### src/rtl/mem_pkg.sv
// mem_pkg: shared types and address helpers for the data-memory responder
package mem_pkg;
  localparam int WORD_W = 32;
  localparam int BYTE_OFF_W = 2;
  typedef enum logic [1:0] {IDLE, BUSY, ACK} state_t;
  function automatic logic [WORD_W-BYTE_OFF_W-1:0] word_index(input logic [WORD_W-1:0] addr);
    return addr[WORD_W-1:BYTE_OFF_W];
  endfunction
endpackage

### src/rtl/dmem_array.sv
// dmem_array: word-wide register array, synchronous write, combinational read
module dmem_array
  import mem_pkg::*;
#(
  parameter int DEPTH_WORDS = 32,
  parameter int AW = (DEPTH_WORDS > 1) ? $clog2(DEPTH_WORDS) : 1
) (
  input  logic              i_clk,
  input  logic              i_we,
  input  logic [AW-1:0]     i_idx,
  input  logic [WORD_W-1:0] i_wdata,
  output logic [WORD_W-1:0] o_rdata
);
  logic [WORD_W-1:0] r_mem [DEPTH_WORDS];
  always_ff @(posedge i_clk)
    if (i_we) r_mem[i_idx] <= i_wdata;
  assign o_rdata = r_mem[i_idx];
endmodule

### src/rtl/dmem_responder.sv
// dmem_responder: multi-cycle data memory that stalls the pipeline, then acks
module dmem_responder
  import mem_pkg::*;
#(
  parameter int DEPTH_WORDS = 32,
  parameter int LATENCY = 4
) (
  input  logic              clk_i,
  input  logic              rst_n_i,
  input  logic              req_i,
  input  logic              we_i,
  input  logic [WORD_W-1:0] addr_i,
  input  logic [WORD_W-1:0] wdata_i,
  output logic              stall_o,
  output logic              ack_o,
  output logic [WORD_W-1:0] rdata_o,
  output logic              err_o
);
  localparam int AW = (DEPTH_WORDS > 1) ? $clog2(DEPTH_WORDS) : 1;
  state_t r_state, w_next;
  logic [3:0] r_cnt;
  logic r_we;
  logic [WORD_W-1:0] r_addr, r_wdata;
  logic w_idle, w_accept, w_src_we, w_bad, w_enter_ack, w_wr;
  logic [WORD_W-1:0] w_src_addr, w_src_wdata, w_rdata;
  logic [WORD_W-BYTE_OFF_W-1:0] w_word;
  logic [AW-1:0] w_idx;
  assign w_idle = r_state == IDLE;
  assign w_accept = w_idle & req_i;
  // in IDLE the live inputs drive the array so a one-cycle access needs no latch
  assign w_src_we = w_idle ? we_i : r_we;
  assign w_src_addr = w_idle ? addr_i : r_addr;
  assign w_src_wdata = w_idle ? wdata_i : r_wdata;
  assign w_word = word_index(w_src_addr);
  assign w_idx = w_word[AW-1:0];
  assign w_bad = (w_src_addr[BYTE_OFF_W-1:0] != '0) | (w_word >= (WORD_W-BYTE_OFF_W)'(DEPTH_WORDS));
  assign w_enter_ack = (w_next == ACK) & (r_state != ACK);
  assign w_wr = w_enter_ack & w_src_we & ~w_bad;
  assign stall_o = rst_n_i & (w_accept | (r_state == BUSY));
  assign ack_o = r_state == ACK;
  always_comb begin
    w_next = r_state;
    if (w_accept) w_next = (LATENCY == 1 || w_bad) ? ACK : BUSY;
    else if (r_state == BUSY && r_cnt == 4'd1) w_next = ACK;
    else if (r_state == ACK) w_next = IDLE;
  end
  always_ff @(posedge clk_i or negedge rst_n_i)
    if (!rst_n_i) r_state <= IDLE;
    else r_state <= w_next;
  always_ff @(posedge clk_i or negedge rst_n_i)
    if (!rst_n_i) begin
      r_cnt <= '0;
      r_we <= 1'b0;
      r_addr <= '0;
      r_wdata <= '0;
      rdata_o <= '0;
      err_o <= 1'b0;
    end else begin
      if (w_accept) begin
        r_we <= we_i;
        r_addr <= addr_i;
        r_wdata <= wdata_i;
        r_cnt <= 4'(LATENCY - 1);
        err_o <= 1'b0;
      end else if (r_state == BUSY) r_cnt <= r_cnt - 4'd1;
      if (w_enter_ack) begin
        err_o <= w_bad;
        if (!w_src_we) rdata_o <= w_bad ? '0 : w_rdata;
      end
    end
  dmem_array #(.DEPTH_WORDS(DEPTH_WORDS), .AW(AW)) u_array (
    .i_clk(clk_i),
    .i_we(w_wr),
    .i_idx(w_idx),
    .i_wdata(w_src_wdata),
    .o_rdata(w_rdata)
  );
endmodule

### config.mk
export PLATFORM = asap7
export DESIGN_NAME = dmem_responder
export DESIGN_NICKNAME = d
export VERILOG_FILES = /design/src/rtl/mem_pkg.sv /design/src/rtl/dmem_array.sv /design/src/rtl/dmem_responder.sv
export SDC_FILE = /design/constraint.sdc
export NUM_CORES = 1
export LEC_CHECK = 0
export ABC_CLOCK_PERIOD_IN_PS = 820
export BUFFER_PORTS_ARGS = -buffer_cell BUFx2_ASAP7_75t_R
export CORE_ASPECT_RATIO = 1.5
export CORE_MARGIN = 1
export CORE_UTILIZATION = 68
export CORNER = BC
export CTS_CLUSTER_DIAMETER = 25
export DETAILED_ROUTE_END_ITERATION = 10
export MAX_ROUTING_LAYER = M5
export PLACE_DENSITY = 0.95
export SETUP_SLACK_MARGIN = 5.0
export SLEW_MARGIN = 30
export SYNTH_ARGS = -nofsm -noshare
export SYNTH_HDL_FRONTEND = slang
export SYNTH_SLANG_ARGS = --single-unit
### constraint.sdc
# times in ps, capacitances in fF
create_clock -name clk_i -period 820 [get_ports clk_i]
set_input_delay 41 -clock clk_i [delete_from_list [all_inputs] [get_ports clk_i]]
set_output_delay 41 -clock clk_i [all_outputs]
set_load 0.5 [all_outputs]
Word-level counts from Yosys, hierarchy flattened
Memories as Yosys holds them, arrays and structs flattened.
Cells that the tools add are included.

storage, ports and cells
  register bits = 104
  latch bits = 0
  RAM bits = 1024
  bits in read-only memories = 0
  input bits = 68
  output and inout bits = 35
  word-level logic and storage cells = 44
  memories kept = 1

memory list
  name           words  width  rd ports  clocked after memory_dff  wr ports  RTL line          RTL
  u_array.r_mem  32     32     1         0                         1         dmem_array.sv:14  logic [WORD_W-1:0] r_mem [DEPTH_WORDS];

cells by class
  $add $sub $neg = 1
  multiply operators = 0
  div/mod/pow operators = 0
  magnitude comparators = 1
  eq/ne operators = 5
  shift operators = 0
  multiplexer cells = 14
  bitwise gates (word level) = 9
  reduce and logical (&&, ||, !) cells = 6

operator list
  operator             number
  $mux 32              3
  $ge 30x6->1 const B  1
  $mux 2               4
  $mux 4               2
  $reduce_bool 2->1    3
  $and 1x1->1          5
  $mux 1               5
  $eq 2x2->1 const B   2
  $eq 4x1->1 const B   1
  $sub 4x1->4 const B  1
  $eq 2x1->1 const B   1
  $logic_not 2->1      1
  $ne 2x2->1 const B   1
  $not 1->1            2
  $or 1x1->1           2
  $reduce_and 2->1     1
  $logic_and 1x1->1    1

Depth between registers and ports, before layout
Gate-level depths: netlist of run 1.

  word-level depth = 12
  gate-level depth with buffers = 13
  depth with buffers taken out = 7

By module
Synthesis of run 1 repeated with hierarchy kept, for this count alone.

unflattened totals
  cell total of the unflattened synthesis = 5671
  area, all modules = 740.227 sq um

modules (own cells, without submodules)
  module          times used  cells an instance  area an instance (sq um)  seq. area each (sq um)
  dmem_array      1           5134               661.451                   298.598
  dmem_responder  1           537                78.776                    39.424

Worst setup path after synthesis of run 1
Ideal clock, no wire load.

  path type = register -> register
  start = register r_state[0]
  end = memory u_array.r_mem[0][10]
  library setup time = 15.1 ps
  arrival = 275.4 ps
  required time = 804.9 ps
  setup slack = 529.6 ps
  cell stages (with the launch flop) = 13
  path buffers = 6
  clock period less this slack = 290.4 ps
  cells stage by stage = DFFASRHQNx1 > BUFx6f > AND3x1 > BUFx3 > OR2x2 > BUFx6f > BUFx12f > OR3x2 > OR4x1 > BUFx3 > BUFx6f > NAND2x1 > OA21x2

on the way
  word-level cells in the longest chain between the ends = 12
  elaborated cells on any way between the ends = 23
  those cells by class = order compare: 1; eq/ne: 4; mux: 9; bitwise: 6; reduce/logical: 3

ends and longest elaborated chain
  what                                              RTL line              RTL
  start, declared                                   dmem_responder.sv:20  state_t r_state, w_next;
  start signal, assigned                            dmem_responder.sv:49  else r_state <= w_next;
  $logic_not 2->1                                   dmem_responder.sv:28  assign w_idle = r_state == IDLE;
  $mux 32                                           dmem_responder.sv:32  assign w_src_addr = w_idle ? addr_i : r_addr;
  $ge 30x6->1 or $reduce_bool 2->1 (tied branches)  dmem_responder.sv:36  assign w_bad = (w_src_addr[BYTE_OFF_W-1:0] != '0) | (w_word >= (WORD_W-BYTE_OFF_W)'(DEPTH_WORDS));
  $or 1x1->1                                        dmem_responder.sv:36
  $mux 2 (2 in series)                              dmem_responder.sv:43  if (w_accept) w_next = (LATENCY == 1 || w_bad) ? ACK : BUSY;
  $eq 2x2->1                                        dmem_responder.sv:37  assign w_enter_ack = (w_next == ACK) & (r_state != ACK);
  $and 1x1->1                                       dmem_responder.sv:37
  $and 1x1->1 (2 in series)                         dmem_responder.sv:38  assign w_wr = w_enter_ack & w_src_we & ~w_bad;
  $mux 1                                            dmem_array.sv:16      if (i_we) r_mem[i_idx] <= i_wdata;
  $mux 1 (not written as such)                      dmem_array.sv:16
  end, declared                                     dmem_array.sv:14

Several ways; a longest one is shown, not always the timed one.

Worst setup path after layout of run 1
  start = register r_state[1]
  end = register rdata_o[16]

on the way
  word-level cells in the longest chain between the ends = 9
  elaborated cells on any way between the ends = 21
  those cells by class = order compare: 1; eq/ne: 4; mux: 7; bitwise: 4; reduce/logical: 4; memory: 1

ends and longest elaborated chain
  what                                              RTL line              RTL
  $logic_not 2->1                                   dmem_responder.sv:28
  $mux 32                                           dmem_responder.sv:32
  $ge 30x6->1 or $reduce_bool 2->1 (tied branches)  dmem_responder.sv:36
  $or 1x1->1                                        dmem_responder.sv:36
  $mux 2 (2 in series)                              dmem_responder.sv:43
  $eq 2x2->1                                        dmem_responder.sv:37
  $and 1x1->1                                       dmem_responder.sv:37
  $reduce_and 2->1 (no source line)                 -
  end signal, assigned                              dmem_responder.sv:68  if (!w_src_we) rdata_o <= w_bad ? '0 : w_rdata;
  end, declared                                     dmem_responder.sv:16  output logic [WORD_W-1:0] rdata_o,

Several ways; a longest one is shown, not always the timed one.
A chain may end at the register's enable or synchronous reset.

==> reports/qor.txt, run 1 <==
area post-placement: 751 um2
Ys Warns: 1
Cell variety after synth: 40
GRT overflow: 0
Power Density: 4950 nW/um2
mapped cell area: 767 um2
Nets: 5663
failing checks: max-slew violations
grt M3 use: 36.5%
M3 WL: 9.31 mm
routed len/inst: 2.95 um
Slew @ Worst Pin: 327 ps
Util after Layout: 70.3%
sequential-to-total area share from yosys stat: 44.1%
wire length on M2: 5.26 mm
critical path launch point: r_state[1]
Mapped Avg Cell Area: 0.138 um2
Top-Level Pins: 103
vias per cell: 8.62
CTS Buf Count: 49
Max IR drop VDD: 0.00274 V
M4 wire length: 2.47 mm
final WL: 17.8 mm
Syn-to-layout area delta: 3.07%
Post-Layout Cell Count: 6014
synthesized flop and latch total: 1128
die width: 29.4 um
HP Class: in2async
global-route wire length before repair: 26.1 mm
CTS hold repair buffers: 198
post-synthesis instance total: 5572
Hold Slack: 5.67 ps
# rows: 152
Synth area leader: DFFHQNx1
buffers added on ports: 102
Crit. End Element: register
RD Place Congestion: 0.649
post-route cell area: 790 um2
DRT Pass-1 Iters: 5
clock root cell: BUFx8
remaining antenna violation count: 0
MaxCap Viol Count: 0
fin crit share: 74.2%
RSZ-0062 raised after global routing: no
Fin Setup TNS: 0 ps
vias in the first global route: 46.1k
Final HPWL DP: 10.5 mm
Die Height: 43.1 um
ratio of cells with drive above 1 in the final layout: 38.3%
DRT iter0 DRCs: 1367
R2R Setup Slk: 211 ps
Crit Path Class: reg2reg
H-tree depth: 2
Reg2Reg Launch Point: r_state[1]
CTS max path bufs: 3
Setup Skew: 12.0 ps
Period minus WS final: 609 ps
PostCTS Resize Cnt: 0
TritonCTS clock tree: built
setup violators final: 0
Fmax achieved: 1640 MHz
GR Util M4: 2.75%
via count: 51.8k
Placed Instances: 5711
DRC Markers: 0
clock edge transition at the registers on the reported setup and hold paths: 19 ps
setup bufs post-CTS: 0
Sink Count: 1128
core area: 1120 um2
Initial Utilization: 68.2%
post-synth top area share: 39.0%
Leak: 546 nW
largest fanout on the critical path: 87
relative slew slack: -2.34%
outcome: finished with violations
# diodes: 0
Worst EP required: 887 ps
Skew-Pair Late Insertion Delay: 83 ps
Pins Over Slew Limit: 19
Worst Setup Start Kind: register
Top Usage Layer GRT: M3
Global Route M2 Usage: 35.2%
die area: 1270 um2
largest net degree at the start of global routing: 125
top cells by area, synth: DFFHQNx1 (39%), NAND2x1 (14%), OA21x2 (14%)
worst endpoint data arrival time: 675 ps
Total GRT Usage: 21.2%
Hold Vio Cnt, Final: 0
## area by class of cell
cell class,instances,area (um2)
multi-input combinational,3697,371
sequential,1128,338
fill,4757,334
timing repair buffer,391,34.8
clock buffer,73,19.9
tap,381,11.1
inverter,224,9.80
tie,104,4.55
clock inverter,16,1.20
## per-stage QoR
step           setup slack, ps  total power, mW
2_1_floorplan              530             2.47
3_3_place_gp               289             2.52
3_5_place_dp               275             2.53
4_1_cts                    273             3.88
5_1_grt                    222             3.96
6_report                   211             3.91
## cell usage after synthesis
cell            n
AND4x1         13
BUFx6f        108
AOI21x1        11
DFFASRHQNx1   104
AO32x1          3
NAND3x1         2
OR5x1           2
BUFx2         266
OA31x2          1
OR2x2          10
NOR2x2          3
AND2x2        343
OAI21x1        11
AOI211x1      208
NAND3x2         1
OA22x2          9
OAI22x1         6
AO21x1        189
AO211x2         1
OR4x1         156
AO221x1         4
NOR3x1          1
BUFx3         135
OA21x2       1046
OR3x2           2
BUFx4f         11
NAND2x2         1
TIEHIx1         1
NAND2x1      1266
OA33x2         23
OA211x2       192
AO33x2         12
BUFx12f         2
AND3x1          8
INVx1         224
AO22x1          1
DFFHQNx1     1024
OR3x1          43
AND5x1          2
NOR2x1        127
## power breakdown
group	internal [mW]	total (mW)	switching, mW
Clock	0.695	1.41	0.714
Sequential	2.02	2.04	0.0163
Combinational	0.169	0.464	0.295
## placed cells by master (no fill, tap or decap), types with 32 or more instances in the layout
cell type	count
OR4x1	124
DFFASRHQNx1	104
NOR2x1	126
NAND2x1	1266
DFFHQNx1	1024
AOI211x1	208
OR4x2	32
BUFx3	47
AO21x1	189
AND2x2	343
TIEHIx1	104
BUFx16f	55
OR3x1	43
OA21x2	1046
OA211x2	192
BUFx2	304
INVx1	225
## kinds of logic after synthesis
logic type             share of synthesized area [%]
AND/OR/NAND/NOR                                 23.0
AO/OA/AOI/OAI                                   25.2
flip-flops                                      44.1
buffers and inverters                           7.64
other                                        0.00571
## worst max-delay path, stage by stage, from the launching register on
cell	delay [ps]
DFFASRHQNx1	104
AND3x1	95
NOR2x2	79
BUFx6f	41
AND2x2	51
OA33x2	32
OA211x2	30
AND4x1	20
OAI22x1	14
## registers in the layout, indices dropped and copies added (netlist names)
signal         cells
u_array.r_mem   1024
r_addr            32
r_wdata           32
rdata_o           32
r_cnt              4
r_state            2
err_o              1
r_we               1
## path summary, 6_finish.rpt
kind                                    end  cells past startpoint
worst max-delay path            rdata_o[16]                      8
worst min-delay path             r_addr[18]                      4
worst max register to register  rdata_o[16]                      8
worst min register to register  rdata_o[19]                      1
max in group asynchronous       r_wdata[11]                      4
min in group clk_i               r_addr[27]                      5
## routing by layer
layer | vias up | part of all wire [%]
M7 | - | 0
M6 | 0 | 0
M5 | 0 | 4.1
M4 | 416 | 14
M3 | 4440 | 52
M2 | 28400 | 30
M1 | 18600 | -
Note: power is estimated with default switching activity, not from simulation.
==> inputs of run 2 (changes only) <==
--- a/config.mk
+++ b/config.mk
@@ -5,16 +5,16 @@
 export SDC_FILE = /design/constraint.sdc
 export NUM_CORES = 1
 export LEC_CHECK = 0
-export ABC_CLOCK_PERIOD_IN_PS = 820
+export ABC_CLOCK_PERIOD_IN_PS = 590
 export BUFFER_PORTS_ARGS = -buffer_cell BUFx2_ASAP7_75t_R
 export CORE_ASPECT_RATIO = 1.5
 export CORE_MARGIN = 1
-export CORE_UTILIZATION = 68
+export CORE_UTILIZATION = 63
 export CORNER = BC
 export CTS_CLUSTER_DIAMETER = 25
 export DETAILED_ROUTE_END_ITERATION = 10
 export MAX_ROUTING_LAYER = M5
-export PLACE_DENSITY = 0.95
+export PLACE_DENSITY = 0.94
 export SETUP_SLACK_MARGIN = 5.0
 export SLEW_MARGIN = 30
 export SYNTH_ARGS = -nofsm -noshare
==> constraint.sdc (replaced) <==
# times in ps, capacitances in fF
create_clock -name clk_i -period 590 [get_ports clk_i]
set_input_delay 29.5 -clock clk_i [delete_from_list [all_inputs] [get_ports clk_i]]
set_output_delay 29.5 -clock clk_i [all_outputs]
set_load 0.5 [all_outputs]
==> run 2 against run 1 <==
  * The flow now finishes without violations
  * Combinational power grew 40%
  * Register-to-register slack lost 170 ps
  * Global-route usage shrank 0.54 points
  * Clock power grew 34%
  * Sequential share of layout area shrank 0.28 points
  * Die area grew 7.5%
  * First-iteration DRC count grew 1.7%
  * Cell count grew 1.7%
  * Non-clock buffer count grew 94
  * Largest cell class unchanged
  * Highest routed layer unchanged
==> reports/qor.txt, run 2 (same netlist as run 1, synthesis figures left out) <==
outcome: finished, final reports clean
PostCTS Resize Cnt: 0
vias in the first global route: 46.6k
fin crit share: 92.4%
M4 wire length: 2.65 mm
Worst Setup Start Kind: register
Most flops, register: u_array.r_mem
setup bufs post-CTS: 0
RD Place Congestion: 0.665
Nets: 5757
Leak: 547 nW
fillers: 5146
Top-Level Pins: 103
CTS Buf Count: 49
final WL: 18.6 mm
Syn-to-layout area delta: 3.75%
die width: 30.5 um
Skew-Pair Late Insertion Delay: 83 ps
RSZ-0062 raised after global routing: no
Crit. End Element: register
Total GRT Usage: 20.6%
Initial Utilization: 63.7%
via count: 52.5k
GRT overflow: 0
Final Power: 5.37 mW
Final HPWL DP: 10.9 mm
reg2reg end: u_array.r_mem[27][5]
largest net degree at the start of global routing: 115
global-route wire length before repair: 27.2 mm
# diodes: 0
clock edge transition at the registers on the reported setup and hold paths: 23 ps
setup violators final: 0
Period minus WS final: 545 ps
Max IR drop VDD: 0.00348 V
Slew @ Worst Pin: 230 ps
vias per cell: 8.59
Worst EP required: 657 ps
Setup Skew: 10.9 ps
core area: 1200 um2
Fmax achieved: 1830 MHz
wire length on M2: 5.50 mm
Fin Setup TNS: 0 ps
largest fanout on the critical path: 38
most common cell after layout, fill and taps aside: NAND2x1
die area: 1360 um2
MaxCap Viol Count: 0
Pins Over Slew Limit: 0
Hold Vio Cnt, Final: 0
Sink Count: 1128
ratio of cells with drive above 1 in the final layout: 39.3%
H-tree depth: 2
worst reg2reg path depth: 7
clock root cell: BUFx8
TritonCTS clock tree: built
HP Class: in2async
Crit Path Class: reg2reg
routed len/inst: 3.03 um
remaining antenna violation count: 0
relative slew slack: 28.2%
commonest non-fill, non-tap cells in the layout: NAND2x1 (1266), OA21x2 (1046), DFFHQNx1 (1024)
Power Density: 6760 nW/um2
Reg2Reg Launch Point: r_state[0]
buffers added on ports: 102
CTS max path bufs: 3
DRT iter0 DRCs: 1390
# rows: 157
DRC Markers: 0
max reg flops: 1024
DRT Pass-1 Iters: 4
M3 WL: 9.63 mm
worst endpoint data arrival time: 612 ps
Die Height: 44.7 um
R2R Setup Slk: 45 ps
==> run 2: cell count changes in the layout (fill, tap and decap cells not counted), sizes merged <==
| cell | delta |
|---|---|
| BUF | +96 |
| INV | -6 |
| CKINVDC | +2 |
==> run 2: final cells by class <==
type                    count  area [um2]  area share (%)
flip-flops and latches   1128         338            42.5
well taps                 393        11.5            1.44
repair buffers            485        40.6            5.10
tie cells                 104        4.55           0.572
clock inverters            12        1.39           0.174
clock buffers              75        18.9            2.37
multi-input cells        3697         371            46.6
inverters                 224        9.80            1.23
==> run 2: timing repair <==
item                                    in CTS  in global routing
hold endpoints to repair                   107                  0
hold buffers                               273                  0
endpoints found under the setup margin       0                  0
==> run 2: power breakdown <==
group / switching, mW / total (mW) / internal (mW)
clock: 0.989 / 1.89 / 0.899
sequential: 0.0223 / 2.84 / 2.81
combinational: 0.409 / 0.651 / 0.241
==> run 2: critical path, cell delays in order, from the launching register on <==
cell	delay, ps
DFFASRHQNx1	103
AND3x1	74
NOR2x2	52
OR3x1	48
OR4x2	72
BUFx6f	34
NAND2x1	33
OA21x2	20
==> run 2: worst max path at each step <==
stage	startpoint	to	slack [ps]	cells past startpoint
final	r_state[0]	u_array.r_mem[27][5]	45	7
after global routing	r_state[0]	u_array.r_mem[27][5]	64	7
after CTS	r_state[0]	u_array.r_mem[27][29]	102	7
after detailed placement	r_state[0]	u_array.r_mem[27][29]	104	7
after global placement	r_state[0]	u_array.r_mem[27][0]	115	7
after floorplan	r_state[0]	u_array.r_mem[0][10]	300	12
==> run 2: stage by stage <==
stage                     setup WS (ps)  util [%]  instances  instance area (um2)  hold WS, ps
after floorplan                     300         -       5675                  771         12.6
after global placement              115      62.5       5744                  752         34.9
after detailed placement            104      62.6       5753                  754         35.2
after CTS                           102      66.0       6113                  794       0.0936
after global routing               63.7      66.1       6118                  795         4.65
final                              44.8      66.1       6118                  795         2.90
==> run 2: per-layer routing <==
layer | part of all wire [%] | vias up | global-route usage, %
M4 | 14 | 454 | 3.11
M6 | 0 | 0 | -
M7 | 0 | - | -
M2 | 30 | 28800 | 34.4
M5 | 4.2 | 0 | 4.05
M1 | - | 18800 | -
M3 | 52 | 4512 | 35.2
==> inputs of run 3 (changes only) <==
--- a/config.mk
+++ b/config.mk
@@ -5,17 +5,18 @@
 export SDC_FILE = /design/constraint.sdc
 export NUM_CORES = 1
 export LEC_CHECK = 0
-export ABC_CLOCK_PERIOD_IN_PS = 590
+export ABC_CLOCK_PERIOD_IN_PS = 654
 export BUFFER_PORTS_ARGS = -buffer_cell BUFx2_ASAP7_75t_R
 export CORE_ASPECT_RATIO = 1.5
 export CORE_MARGIN = 1
-export CORE_UTILIZATION = 63
+export CORE_UTILIZATION = 68
 export CORNER = BC
 export CTS_CLUSTER_DIAMETER = 25
 export DETAILED_ROUTE_END_ITERATION = 10
 export MAX_ROUTING_LAYER = M5
-export PLACE_DENSITY = 0.94
+export PLACE_DENSITY = 0.95
 export SETUP_SLACK_MARGIN = 5.0
+export SKIP_LAST_GASP = 1
 export SLEW_MARGIN = 30
 export SYNTH_ARGS = -nofsm -noshare
 export SYNTH_HDL_FRONTEND = slang
==> constraint.sdc (replaced) <==
# times in ps, capacitances in fF
create_clock -name clk_i -period 654 [get_ports clk_i]
set_input_delay 32.7 -clock clk_i [delete_from_list [all_inputs] [get_ports clk_i]]
set_output_delay 32.7 -clock clk_i [all_outputs]
set_load 0.5 [all_outputs]
==> run 3 against run 2 <==
  * First-iteration DRC count rose by 2.7%
  * Via count barely moved
  * Clock skew is 5.6 ps higher
  * Cell count down 0.33%
  * Clock-buffer cell count is 2 higher
  * Power decreased by 7.9%
  * Largest cell class unchanged
==> reports/qor.txt, run 3 (same netlist as run 1, synthesis figures left out) <==
HP Class: in2reg
Pins Over Slew Limit: 0
via count: 52.6k
reg2reg end: rdata_o[5]
max reg flops: 1024
area post-placement: 753 um2
Setup Skew: 16.5 ps
worst endpoint data arrival time: 664 ps
Skew-Pair Late Insertion Delay: 88 ps
die area: 1270 um2
# rows: 152
commonest non-fill, non-tap cells in the layout: NAND2x1 (1266), OA21x2 (1046), DFFHQNx1 (1024)
Syn-to-layout area delta: 3.93%
outcome: finished, final reports clean
Max IR drop VDD: 0.00351 V
Die Height: 43.1 um
worst reg2reg path depth: 9
setup bufs post-CTS: 0
die width: 29.4 um
H-tree depth: 2
Fin Setup TNS: 0 ps
Total GRT Usage: 22.1%
largest fanout on the critical path: 100
remaining antenna violation count: 0
CTS Buf Count: 49
RSZ-0062 raised after global routing: no
relative slew slack: 25.4%
ratio of cells with drive above 1 in the final layout: 39.2%
DRT Pass-1 Iters: 7
Util after Layout: 70.9%
cell depth of the worst hold path: 6
post-route cell area: 797 um2
Reg2Reg Launch Point: r_state[0]
final WL: 18.5 mm
TritonCTS clock tree: built
Worst EP required: 728 ps
Leak: 549 nW
MaxCap Viol Count: 0
clock edge transition at the registers on the reported setup and hold paths: 26 ps
vias per cell: 8.62
DRC Markers: 0
# diodes: 0
GRT overflow: 0
Hold Slack: 5.34 ps
Crit Path Class: reg2reg
DRT iter0 DRCs: 1428
Hold Path End: r_addr[18]
Most flops, register: u_array.r_mem
Period minus WS final: 590 ps
Power Density: 6210 nW/um2
Top-Level Pins: 103
Worst Setup Start Kind: register
fin crit share: 90.3%
global-route wire length before repair: 27.1 mm
routed len/inst: 3.03 um
Crit. End Element: register
Nets: 5747
clock root cell: BUFx8
buffers added on ports: 102
critical path launch point: r_state[0]
Fmax achieved: 1690 MHz
largest net degree at the start of global routing: 170
setup violators final: 0
Initial Utilization: 68.2%
RD Place Congestion: 0.664
CTS max path bufs: 3
Final HPWL DP: 10.6 mm
Final Power: 4.95 mW
Hold Vio Cnt, Final: 0
R2R Setup Slk: 64 ps
core area: 1120 um2
Slew @ Worst Pin: 239 ps
vias in the first global route: 47.0k
most common cell after layout, fill and taps aside: NAND2x1
hold path start: addr_i[18]
Sink Count: 1128
## run 3: final cells by class
cell class,count,area [um2]
sequential,1128,338
fill,4844,327
clock inverter,12,1.30
tie,104,4.55
clock buffer,77,20.5
timing repair buffer,475,40.7
tap,381,11.1
multi-input combinational,3697,371
inverter,224,9.80
## run 3: worst max-delay path by stage
stage	end	slack, ps	depth (start not counted)
floorplan	u_array.r_mem[0][10]	364	12
global placement	u_array.r_mem[27][8]	163	8
detailed placement	u_array.r_mem[26][25]	160	8
CTS	u_array.r_mem[3][24]	155	8
global route	rdata_o[4]	101	10
finish	rdata_o[5]	64	9
## run 3: metrics by stage
step           setup WS, ps  cells
3_5_place_dp            160   5735
6_report               63.7   6098
4_1_cts                 155   6089
5_1_grt                 101   6098
3_3_place_gp            163   5725
2_1_floorplan           364   5675
## run 3: timing repair
item                                   in CTS  in global routing
resized for setup                           0                  0
endpoints found under the hold margin      92                  2
hold buffers                              265                  1
## run 3: layer usage
layer / vias to the layer above / GRT usage (%) / part of all wire, % / routed length [um]
M1: 18800 / - / - / -
M2: 28800 / 36.8 / 29 / 5420
M3: 4578 / 37.6 / 52 / 9580
M4: 448 / 3.14 / 14 / 2630
M5: 0 / 4.83 / 4.6 / 850
M6: 0 / - / 0 / 0
M7: - / - / 0 / 0
## run 3: report_power, final
| group | leakage [nW] | internal [mW] | switching, mW |
|---|---|---|---|
| combinational | 390 | 0.223 | 0.366 |
| clock | 21.2 | 0.898 | 0.904 |
| sequential | 138 | 2.54 | 0.0212 |
| total | 549 | 3.66 | 1.29 |
## run 3: worst max-delay path, stage by stage, from the launching register on
cell	delay (ps)
DFFASRHQNx1	100
AND3x1	54
BUFx3	38
OR2x6	34
BUFx16f	30
BUFx6f	45
OA211x2	59
OR4x1	30
OR4x1	29
AO21x1	16
